$ cat config.mk
export PLATFORM = asap7
export DESIGN_NAME = serial_frame_tx
export DESIGN_NICKNAME = d
export VERILOG_FILES = /design/src/rtl/serial_link_pkg.sv /design/src/rtl/bit_timer.sv /design/src/rtl/serial_frame_tx.sv
export SDC_FILE = /design/constraint.sdc
export NUM_CORES = 1
export LEC_CHECK = 0
export BUFFER_PORTS_ARGS = -buffer_cell BUFx4_ASAP7_75t_R
export CORE_ASPECT_RATIO = 0.8
export CORE_UTILIZATION = 30
export CORNER = TC
export DETAILED_ROUTE_END_ITERATION = 10
export PLACE_DENSITY = 0.46
export SKIP_CTS_REPAIR_TIMING = 1
export SLEW_MARGIN = 10
export SYNTH_ARGS = -nofsm -noshare
export SYNTH_HDL_FRONTEND = slang
export SYNTH_SLANG_ARGS = --single-unit
$ cat constraint.sdc
# times in ps, capacitances in fF
create_clock -name clock -period 590 [get_ports clock]
set_input_delay 59 -clock clock [delete_from_list [all_inputs] [get_ports clock]]
set_output_delay 59 -clock clock [all_outputs]
set_load 2 [all_outputs]
$ cat src/rtl/serial_link_pkg.sv
// Shared definitions for the single-wire serial link: frame states, line levels, frame timing.
package serial_link_pkg;

    typedef enum logic [2:0] {
        IDLE   = 3'd0,
        START  = 3'd1,
        DATA   = 3'd2,
        PARITY = 3'd3,
        STOP   = 3'd4
    } tx_state_e;

    localparam logic IDLE_LEVEL  = 1'b1;
    localparam logic START_LEVEL = 1'b0;

    // Clocks from the first start-bit cycle to the last stop-bit cycle.
    function automatic int frame_len(input int width, input int cpb, input int par);
        return (2 + width + par) * cpb;
    endfunction

endpackage

$ cat src/rtl/bit_timer.sv
// Bit-period timer: counts 0..CLKS_PER_BIT-1 and flags the last cycle of each bit.
// Latency: bit_done is combinational from the count; clear or reset returns the count to 0 next edge.
// Backpressure: none; free-running while clear is low.
module bit_timer #(
    parameter int CLKS_PER_BIT = 4
) (
    input  logic clock,
    input  logic reset,
    input  logic clear,
    output logic bit_done
);

    localparam int CW = (CLKS_PER_BIT > 1) ? $clog2(CLKS_PER_BIT) : 1;
    localparam logic [CW-1:0] LAST = CW'(CLKS_PER_BIT - 1);

    logic [CW-1:0] bit_cnt;

    assign bit_done = (bit_cnt == LAST);

    // With CLKS_PER_BIT=1 the count sits at 0 and every cycle ends a bit.
    always_ff @(posedge clock) begin
        if (reset || clear || bit_done) begin
            bit_cnt <= '0;
        end else begin
            bit_cnt <= bit_cnt + CW'(1);
        end
    end

endmodule

$ cat src/rtl/serial_frame_tx.sv
// Parallel-in serial-out frame transmitter: start, data LSB first, optional even parity, stop.
// Latency: start bit appears the cycle after the handshake; frame lasts (2+DATA_WIDTH+PARITY_EN)*CLKS_PER_BIT.
// Backpressure: data_ready only in IDLE and not in reset; inputs ignored while a frame is in flight.
module serial_frame_tx
    import serial_link_pkg::*;
#(
    parameter int DATA_WIDTH   = 8,
    parameter int CLKS_PER_BIT = 4,
    parameter int PARITY_EN    = 1
) (
    input  logic                  clock,
    input  logic                  reset,
    input  logic [DATA_WIDTH-1:0] data_in,
    input  logic                  data_valid,
    output logic                  data_ready,
    output logic                  tx_out,
    output logic                  busy
);

    localparam int IW = $clog2(DATA_WIDTH + 1);
    localparam logic [IW-1:0] LAST_IDX = IW'(DATA_WIDTH - 1);

    tx_state_e             state;
    logic [DATA_WIDTH-1:0] shift_reg;
    logic [DATA_WIDTH-1:0] shift_nxt;
    logic                  parity_bit;
    logic [IW-1:0]         bit_idx;
    logic                  bit_done;
    logic                  timer_clear;
    logic                  handshake;

    assign data_ready  = (state == IDLE) && !reset;
    assign handshake   = data_valid && data_ready;
    assign busy        = (state != IDLE);
    assign timer_clear = (state == IDLE);
    assign shift_nxt   = shift_reg >> 1;

    bit_timer #(
        .CLKS_PER_BIT(CLKS_PER_BIT)
    ) u_bit_timer (
        .clock   (clock),
        .reset   (reset),
        .clear   (timer_clear),
        .bit_done(bit_done)
    );

    // tx_out is registered, so each transition loads the level of the bit that follows.
    always_ff @(posedge clock) begin
        if (reset) begin
            state      <= IDLE;
            tx_out     <= IDLE_LEVEL;
            shift_reg  <= '0;
            parity_bit <= 1'b0;
            bit_idx    <= '0;
        end else begin
            case (state)
                IDLE: begin
                    tx_out <= IDLE_LEVEL;
                    if (handshake) begin
                        state      <= START;
                        tx_out     <= START_LEVEL;
                        shift_reg  <= data_in;
                        parity_bit <= ^data_in;
                        bit_idx    <= '0;
                    end
                end
                START: begin
                    if (bit_done) begin
                        state  <= DATA;
                        tx_out <= shift_reg[0];
                    end
                end
                DATA: begin
                    if (bit_done) begin
                        shift_reg <= shift_nxt;
                        if (bit_idx == LAST_IDX) begin
                            bit_idx <= '0;
                            if (PARITY_EN != 0) begin
                                state  <= PARITY;
                                tx_out <= parity_bit;
                            end else begin
                                state  <= STOP;
                                tx_out <= IDLE_LEVEL;
                            end
                        end else begin
                            bit_idx <= bit_idx + IW'(1);
                            tx_out  <= shift_nxt[0];
                        end
                    end
                end
                PARITY: begin
                    if (bit_done) begin
                        state  <= STOP;
                        tx_out <= IDLE_LEVEL;
                    end
                end
                STOP: begin
                    if (bit_done) begin
                        state  <= IDLE;
                        tx_out <= IDLE_LEVEL;
                    end
                end
                default: begin
                    state  <= IDLE;
                    tx_out <= IDLE_LEVEL;
                end
            endcase
        end
    end

endmodule

==> results of run 1 <==
==> report_power, final <==
part           total, mW  leakage (nW)  switching [mW]  internal (mW)
sequential        0.0413          4.22         0.00110         0.0402
combinational     0.0183          11.7         0.00784         0.0104
clock             0.0255         0.512          0.0132         0.0124
==> per-layer routing <==
layer	GRT usage	part of all wire	vias to the layer above
M7	0	0	-
M6	0	0	0
M5	0.009722	0.018	0
M4	0.01616	0.077	11
M3	0.08328	0.44	77
M2	0.1170	0.45	676
M1	-	-	497
==> final cells by class <==
class | instances | share of cell area
Multi-Input combinational cell | 91 | 0.5182
Sequential cell | 19 | 0.2817
Tap cell | 48 | 0.07116
Timing Repair Buffer | 13 | 0.06746
Inverter | 18 | 0.04003
Clock buffer | 4 | 0.02150
==> cells in the final DEF, fill, tap and decap left out, types with 3 or more instances in the layout <==
cell	count
AND2x2	4
AND3x1	13
AND4x1	3
AO21x1	3
BUFx2	3
BUFx4	13
DFFHQNx1	19
INVx1	18
NAND2x1	5
NOR2x1	3
OA211x2	10
OA21x2	17
OA31x2	3
OR3x1	4
OR4x1	6
XNOR2x2	7
==> worst paths after layout <==
kind	from	end	slack [ps]	cells past startpoint
max reg2reg	state[1]$_SDFFE_PP0P_	shift_reg[2]$_SDFFE_PP0P_	256	4
min	reset	shift_reg[6]$_SDFFE_PP0P_	29	2
min reg2reg	bit_idx[3]$_SDFFE_PP0P_	bit_idx[3]$_SDFFE_PP0P_	66	1
max	state[1]$_SDFFE_PP0P_	shift_reg[2]$_SDFFE_PP0P_	256	4
==> metrics by stage <==
step | std cells | power (mW) | area (um^2) | util
4_1_cts | 193 | 0.08525 | 19.67 | 0.3580
3_3_place_gp | 189 | 0.06144 | 19.25 | 0.3503
6_report | 193 | 0.08511 | 19.67 | 0.3580
2_1_floorplan | 138 | 0.05779 | 17.41 | -
3_5_place_dp | 189 | 0.06133 | 19.25 | 0.3503
5_1_grt | 193 | 0.08738 | 19.67 | 0.3580
==> kinds of logic (layout without fill, tap and decap cells) <==
logic type | count (synthesis) | count (layout) | synth area share
XOR/XNOR | 9 | 9 | 0.08291
AND/OR/NAND/NOR | 43 | 43 | 0.2337
AO/OA/AOI/OAI | 39 | 39 | 0.2688
buffers and inverters | 28 | 35 | 0.09631
flip-flops | 19 | 19 | 0.3183
==> results_dict.tcl, run 1 <==
set metrics [dict create \
    fp-row-count 24 \
    dp_slack_ps 261.3 \
    post-synth-top-count-cell "DFFHQNx1" \
    cp.arrival_ps 381 \
    synthToLayoutAreaGrowth_pct 12.98 \
    pin_count 14 \
    synth_ff_type "DFFHQNx1" \
    place.gp.congestion 0.5186 \
    dieArea_um2 92.68 \
    drive_above_1_share 0.4345 \
    required_ps 637 \
    die_width_um 10.52 \
    cts_buffer_depth 2 \
    dpl.hpwl_um 255.9 \
    start_kind "register" \
    p_leak_nw 16.39 \
    min_path_type "in -> reg" \
    gr-total-overflow 0 \
    worst-path-buf-inv 1 \
    start_util 0.3169 \
    path_class "reg -> reg" \
    firstDrtPassIters 2 \
    clock_latency_ps 48 \
    p_per_area_nw_per_um2 4327 \
    detail_route.iter0.violations 34 \
    cpPeakStageDelay_ps 101 \
    fin_setup_tns_ps 0 \
    yosysTopAreaCell "DFFHQNx1" \
    largest_register_ffs 8 \
    worst_slew_pin_slew_ps 142.6 \
    wl_m3_um 149 \
    wl_per_cell_um 1.741 \
    remaining_drc_errors 0 \
    async_flop_share 0 \
    hold_slack_ps 28.92 \
    cts_tree "done" \
    grt_max_degree 21 \
    cts_buffers 3 \
    clk_pin_slew_worst_paths_ps 37 \
    syn_area_um2 17.41 \
    vias_per_cell 6.534 \
    hold_viol 0 \
    synth_warnings 1 \
    period_minus_slack_ps 334.4 \
    htree_levels 1 \
    cts-root-buf "BUFx2" \
    grt.total_usage 0.04653 \
    cpLargestDelayFamily "compound AO/OA/AOI/OAI gates" \
    wl_um 336 \
    core-area_um2 54.94 \
    ant_nets 0 \
    synthCells 138 \
    layout_setup_ws_ps 255.6 \
    rsz0062_at_grt "no" \
    final-seq-area_um2 5.540 \
    skew_ps 4.373 \
    grt_pass1_vias 1142 \
    die_h_um 8.813 \
    netlist_top_cells_area "DFFHQNx1, OA21x2, OA211x2" \
    outcome "finished, final reports clean" \
    vias 1261 \
    irDropWorstVdd_mv 0.9494 \
    cp-end-kind "register" \
    m4WireLength_um 26 \
    crit_chain "INVx1, OA31x2, NOR2x1, OA211x2" \
    io_buffers 13 \
    synth_common_cells "DFFHQNx1, INVx1, OA21x2" \
    worstPathMaxFanout 17 \
    syn-num-nets 149 \
    multi_input_area_um2 10.19 \
    nFillCells 271 \
    cp_slowest_cell "DFFHQNx1" \
    syn_avg_cell_area_um2 0.1262 \
    slew-limit-headroom 0.5545 \
    ys_ff_latch 19 \
    netlist.area_leader.share 0.3183 \
    synth.distinct_cells 26 \
    antenna-diode-count 0 \
    period_share 0.5668 \
    wl_m2_um 152 \
    grt_pass1_wl_um 542 \
    cap_violations 0 \
    drv_slew 0 \
    setup_viol 0 \
    max_freq_ghz 2.990 \
    layout.nets 157 \
    yosysSeqAreaShare 0.3183 \
    clock-sinks 19 \
]
No activity file was read; power rests on OpenSTA's default activity.
==> run 2: changes to the inputs <==
--- a/config.mk
+++ b/config.mk
@@ -5,12 +5,13 @@
 export SDC_FILE = /design/constraint.sdc
 export NUM_CORES = 1
 export LEC_CHECK = 0
+export ABC_AREA = 1
 export BUFFER_PORTS_ARGS = -buffer_cell BUFx4_ASAP7_75t_R
 export CORE_ASPECT_RATIO = 0.8
 export CORE_UTILIZATION = 30
 export CORNER = TC
 export DETAILED_ROUTE_END_ITERATION = 10
-export PLACE_DENSITY = 0.46
+export PLACE_DENSITY = 0.48
 export SKIP_CTS_REPAIR_TIMING = 1
 export SLEW_MARGIN = 10
 export SYNTH_ARGS = -nofsm -noshare
==> constraint.sdc (replaced) <==
# times in ps, capacitances in fF
create_clock -name clock -period 270 [get_ports clock]
set_input_delay 27 -clock clock [delete_from_list [all_inputs] [get_ports clock]]
set_output_delay 27 -clock clock [all_outputs]
set_load 2 [all_outputs]
==> results_dict.tcl, run 2 <==
set metrics [dict create \
    die_h_um 9.277 \
    synthCells 160 \
    cap_violations 0 \
    layout.nets 188 \
    dpl.hpwl_um 248.7 \
    clock_latency_ps 46 \
    drv_slew 0 \
    yosysSeqAreaShare 0.2790 \
    grt_pass1_vias 1214 \
    antenna-diode-count 0 \
    synth_warnings 1 \
    grt.total_usage 0.04223 \
    wl_per_cell_um 1.412 \
    vias 1282 \
    hold_viol 0 \
    vias_per_cell 5.623 \
    cts_tree "done" \
    clk_pin_slew_worst_paths_ps 34 \
    start_kind "register" \
    pin_count 14 \
    largest_register_ffs 8 \
    fin_setup_tns_ps 0 \
    ant_nets 0 \
    detail_route.iter0.violations 13 \
    netlist_top_cells_area "DFFHQNx1, NAND2x1, AOI21x1" \
    core-area_um2 63.31 \
    htree_levels 1 \
    syn_area_um2 19.86 \
    cp_slowest_cell "DFFHQNx1" \
    remaining_drc_errors 0 \
    gr-usage-m4 0.01490 \
    cts_buffer_depth 2 \
    path_class "reg -> reg" \
    async_flop_share 0 \
    synth_ff_type "DFFHQNx1" \
    clock-sinks 19 \
    netlist.area_leader.share 0.2790 \
    die_width_um 11.10 \
    grt_pass1_wl_um 557 \
    place.gp.congestion 0.5203 \
    dieArea_um2 102.9 \
    post-synth-top-count-cell "NAND2x1" \
    rsz0062_at_grt "no" \
    setup_viol 0 \
    synth_common_cells "NAND2x1, INVx1, DFFHQNx1" \
    p_leak_nw 18.57 \
    required_ps 315 \
    fp-row-count 26 \
    slew-limit-headroom 0.7209 \
    skew_ps 3.484 \
    top_usage_layer "M2" \
    grt_max_degree 20 \
    gr-total-overflow 0 \
    cpLargestDelayFamily "simple AND/OR/NAND/NOR gates" \
    cts-root-buf "BUFx2" \
    max_freq_ghz 3.843 \
    synth.distinct_cells 26 \
    drive_above_1_share 0.2955 \
    irDropWorstVdd_mv 3.469 \
    ys_ff_latch 19 \
    syn-num-nets 171 \
    cp-end-kind "register" \
    p_per_area_nw_per_um2 17920 \
    min_path_type "in -> reg" \
    mostFrequentLayoutCells "NAND2x1, INVx1, NOR2x1, DFFHQNx1, AOI21x1" \
    worst-path-buf-inv 0 \
    synthToLayoutAreaGrowth_pct 13.73 \
    grtUsagem3 0.07625 \
    cpPeakStageDelay_ps 90 \
    period_share 0.9639 \
    start_util 0.3137 \
    io_buffers 13 \
    wl_um 322 \
    layout_commonest_cell "NAND2x1" \
    crit_chain "NAND3x1, NOR2x1, AO21x2, NAND2x1, AOI21x1" \
    yosysTopAreaCell "DFFHQNx1" \
    post-route-util 0.3567 \
    outcome "finished, final reports clean" \
    firstDrtPassIters 2 \
    period_minus_slack_ps 260.2 \
    syn_avg_cell_area_um2 0.1241 \
    cts_buffers 3 \
    cp.arrival_ps 305 \
    use_m2 0.1023 \
    worstPathMaxFanout 11 \
    worst_slew_pin_slew_ps 89.33 \
]
==> run 2: cell types whose count changed in the layout (fill, tap and decap cells not counted), moves of 8 or more <==
cell     change
AOI21x1     +14
NOR2x1      +15
OA21x2      -14
OA211x2      -9
AND3x1      -10
NAND2x1     +17
AO21x1       +8
==> run 2: path summary, 6_finish.rpt <==
| check | cells past startpoint | start | endpoint | slack, ps |
|---|---|---|---|---|
| worst min register to register | 1 | u_bit_timer.bit_cnt[1]$_SDFF_PP0_ | u_bit_timer.bit_cnt[1]$_SDFF_PP0_ | 60 |
| worst min-delay path | 3 | reset | shift_reg[2]$_SDFFE_PP0P_ | 16 |
| worst max register to register | 5 | state[0]$_SDFFE_PP0P_ | shift_reg[4]$_SDFFE_PP0P_ | 10 |
| worst max-delay path | 5 | state[0]$_SDFFE_PP0P_ | shift_reg[4]$_SDFFE_PP0P_ | 10 |
==> run 2: cell families after synthesis <==
kind of cell,after synthesis,share of synthesized area
AO/OA/AOI/OAI,40,0.2217
XOR/XNOR,8,0.06461
buffers and inverters,32,0.1160
flip-flops,19,0.2790
AND/OR/NAND/NOR,61,0.3186
==> run 2: worst min-delay path, delay by kind of cell <==
kind            cells  cell delay (ps)
compound gates      1               10
buf+inv             2               42
==> run 2: metal layers <==
| layer | vias up | routed length [um] |
|---|---|---|
| M1 | 532 | - |
| M6 | 0 | 0 |
| M3 | 49 | 145 |
| M7 | - | 0 |
| M5 | 0 | 7 |
| M2 | 689 | 145 |
| M4 | 12 | 23 |
==> run 2: layout make-up <==
cell class              count  area [um^2]
clock buffers               4       0.2916
fillers                   332        40.72
inverters                  22       0.9914
multi-input cells         109        12.01
flip-flops and latches     19        5.555
well taps                  52        1.516
repair buffers             22        2.216
==> run 2: power by group <==
group / switching, mW / internal, mW
sequential: 0.0162 / 0.110
combinational: 0.141 / 0.0960
clock: 0.0264 / 0.0152
==> run 2: through the flow <==
stage | instance area [um^2] | hold slack (ps) | setup WS, ps | power, mW | std cells
3_3_place_gp | 22.03 | 56.36 | 15.92 | 0.3674 | 221
6_report | 22.58 | 16.49 | 9.753 | 0.4047 | 228
4_1_cts | 22.32 | -0.6121 | 4.538 | 0.4073 | 225
3_5_place_dp | 22.03 | 56.88 | 15.87 | 0.3671 | 221
5_1_grt | 22.58 | 11.90 | 3.374 | 0.4225 | 228
2_1_floorplan | 19.86 | 41.15 | 42.18 | 0.3453 | 160
==> run 3: changes to the inputs <==
--- a/config.mk
+++ b/config.mk
@@ -7,6 +7,7 @@
 export LEC_CHECK = 0
 export ABC_AREA = 1
 export BUFFER_PORTS_ARGS = -buffer_cell BUFx4_ASAP7_75t_R
+export CAP_MARGIN = 20
 export CORE_ASPECT_RATIO = 0.8
 export CORE_UTILIZATION = 30
 export CORNER = TC
==> constraint.sdc (replaced) <==
# times in ps, capacitances in fF
create_clock -name clock -period 270 [get_ports clock]
set_input_delay 13.5 -clock clock [delete_from_list [all_inputs] [get_ports clock]]
set_output_delay 13.5 -clock clock [all_outputs]
set_load 2 [all_outputs]
==> results_dict.tcl, run 3 (same netlist as run 2, synthesis figures left out) <==
set metrics [dict create \
    clk_pin_slew_worst_paths_ps 35 \
    max_freq_ghz 3.904 \
    dpl.hpwl_um 260.6 \
    largest_register_ffs 8 \
    firstDrtPassIters 2 \
    grt_pass1_wl_um 576 \
    ant_nets 0 \
    setup_viol 0 \
    cp-end-kind "register" \
    grt.total_usage 0.04270 \
    cts_buffers 3 \
    die_width_um 11.10 \
    io_buffers 13 \
    worstPathMaxFanout 11 \
    cts_buffer_depth 2 \
    period_share 0.9488 \
    clock-sinks 19 \
    synthToLayoutAreaGrowth_pct 14.90 \
    outcome "finished, final reports clean" \
    drive_above_1_share 0.3107 \
    cap_violations 0 \
    fp-row-count 26 \
    mostFrequentLayoutCells "NAND2x1, INVx1, NOR2x1" \
    path_class "reg -> reg" \
    hold_slack_ps 11.78 \
    nFillCells 312 \
    layout_setup_ws_ps 13.82 \
    vias_per_cell 5.620 \
    slew-limit-headroom 0.7424 \
    cpPeakStageDelay_ps 90 \
    wl_per_cell_um 1.463 \
    pin_count 14 \
    layout.nets 189 \
    dieArea_um2 102.9 \
    post-route-util 0.3604 \
    place.gp.congestion 0.5304 \
    wl_um 335 \
    start_util 0.3137 \
    htree_levels 1 \
    period_minus_slack_ps 256.2 \
    layout_commonest_cell "NAND2x1" \
    grt_pass1_vias 1232 \
    detail_route.iter0.violations 12 \
    cp.arrival_ps 299 \
    place_area_um2 22.06 \
    remaining_drc_errors 0 \
    gr-total-overflow 0 \
    p_per_area_nw_per_um2 17950 \
    stdcell_count 229 \
    fin_setup_tns_ps 0 \
    total_power_uw 409.7 \
    die_h_um 9.277 \
    drv_slew 0 \
    dp_slack_ps 0.8860 \
    vias 1287 \
    start_kind "register" \
    required_ps 313 \
    cp_slowest_cell "DFFHQNx2" \
    stdcell_area_um2 22.82 \
    irDropWorstVdd_mv 4.051 \
    antenna-diode-count 0 \
    grt_max_degree 18 \
    p_leak_nw 18.95 \
    worst_slew_pin_slew_ps 82.42 \
    min_path_type "in -> reg" \
    reg2reg_slack_ps 14 \
    crit_chain "NAND3x2, NOR2x1, AO21x2, NAND2x1, AOI21x1" \
    dp.cells 222 \
    cts_tree "done" \
    rsz0062_at_grt "no" \
    skew_ps 4.049 \
    hold_viol 0 \
    core-area_um2 63.31 \
    cts-root-buf "BUFx2" \
    clock_latency_ps 46 \
]
## run 3: cell types whose count changed in the layout (fill, tap and decap cells not counted)
cell / before / now
BUFx3: 6 / 7
DFFHQNx1: 18 / 17
DFFHQNx2: 1 / 2
NAND3x1: 5 / 4
NAND3x2: 1 / 2
## run 3: worst paths after layout
check                               startpoint                                end  depth (start not counted)
max                      state[0]$_SDFFE_PP0P_          shift_reg[4]$_SDFFE_PP0P_                          5
min                                 data_valid            parity_bit$_SDFFE_PP0P_                          3
max reg2reg              state[0]$_SDFFE_PP0P_          shift_reg[4]$_SDFFE_PP0P_                          5
min reg2reg  u_bit_timer.bit_cnt[1]$_SDFF_PP0_  u_bit_timer.bit_cnt[1]$_SDFF_PP0_                          1
## run 3: metal layers
layer,GRT usage,vias to the layer above,wire length (um),share of wire
M1,-,533,-,-
M2,0.1036,711,149,0.44
M3,0.08228,34,159,0.47
M4,0.01294,9,19,0.057
M5,0.007761,0,6,0.018
M6,0,0,0,0
M7,0,-,0,0
## run 3: layout make-up
type                            count  area (um^2)  area share
Tap cell                           52        1.516     0.06645
Inverter                           22       0.9914     0.04345
Multi-Input combinational cell    109        12.15      0.5323
Timing Repair Buffer               23        2.304      0.1010
Sequential cell                    19        5.570      0.2441
Clock buffer                        4       0.2916     0.01278
## run 3: power breakdown
group / internal [mW] / switching (mW)
combinational: 0.0974 / 0.144
clock: 0.0152 / 0.0264
sequential: 0.111 / 0.0166
total: 0.223 / 0.187
## run 3: worst max-delay path, delay by kind of cell (launching register included)
kind            cells  cell delay [ps]
compound gates      2               70
flops               1               90
simple gates        3               90
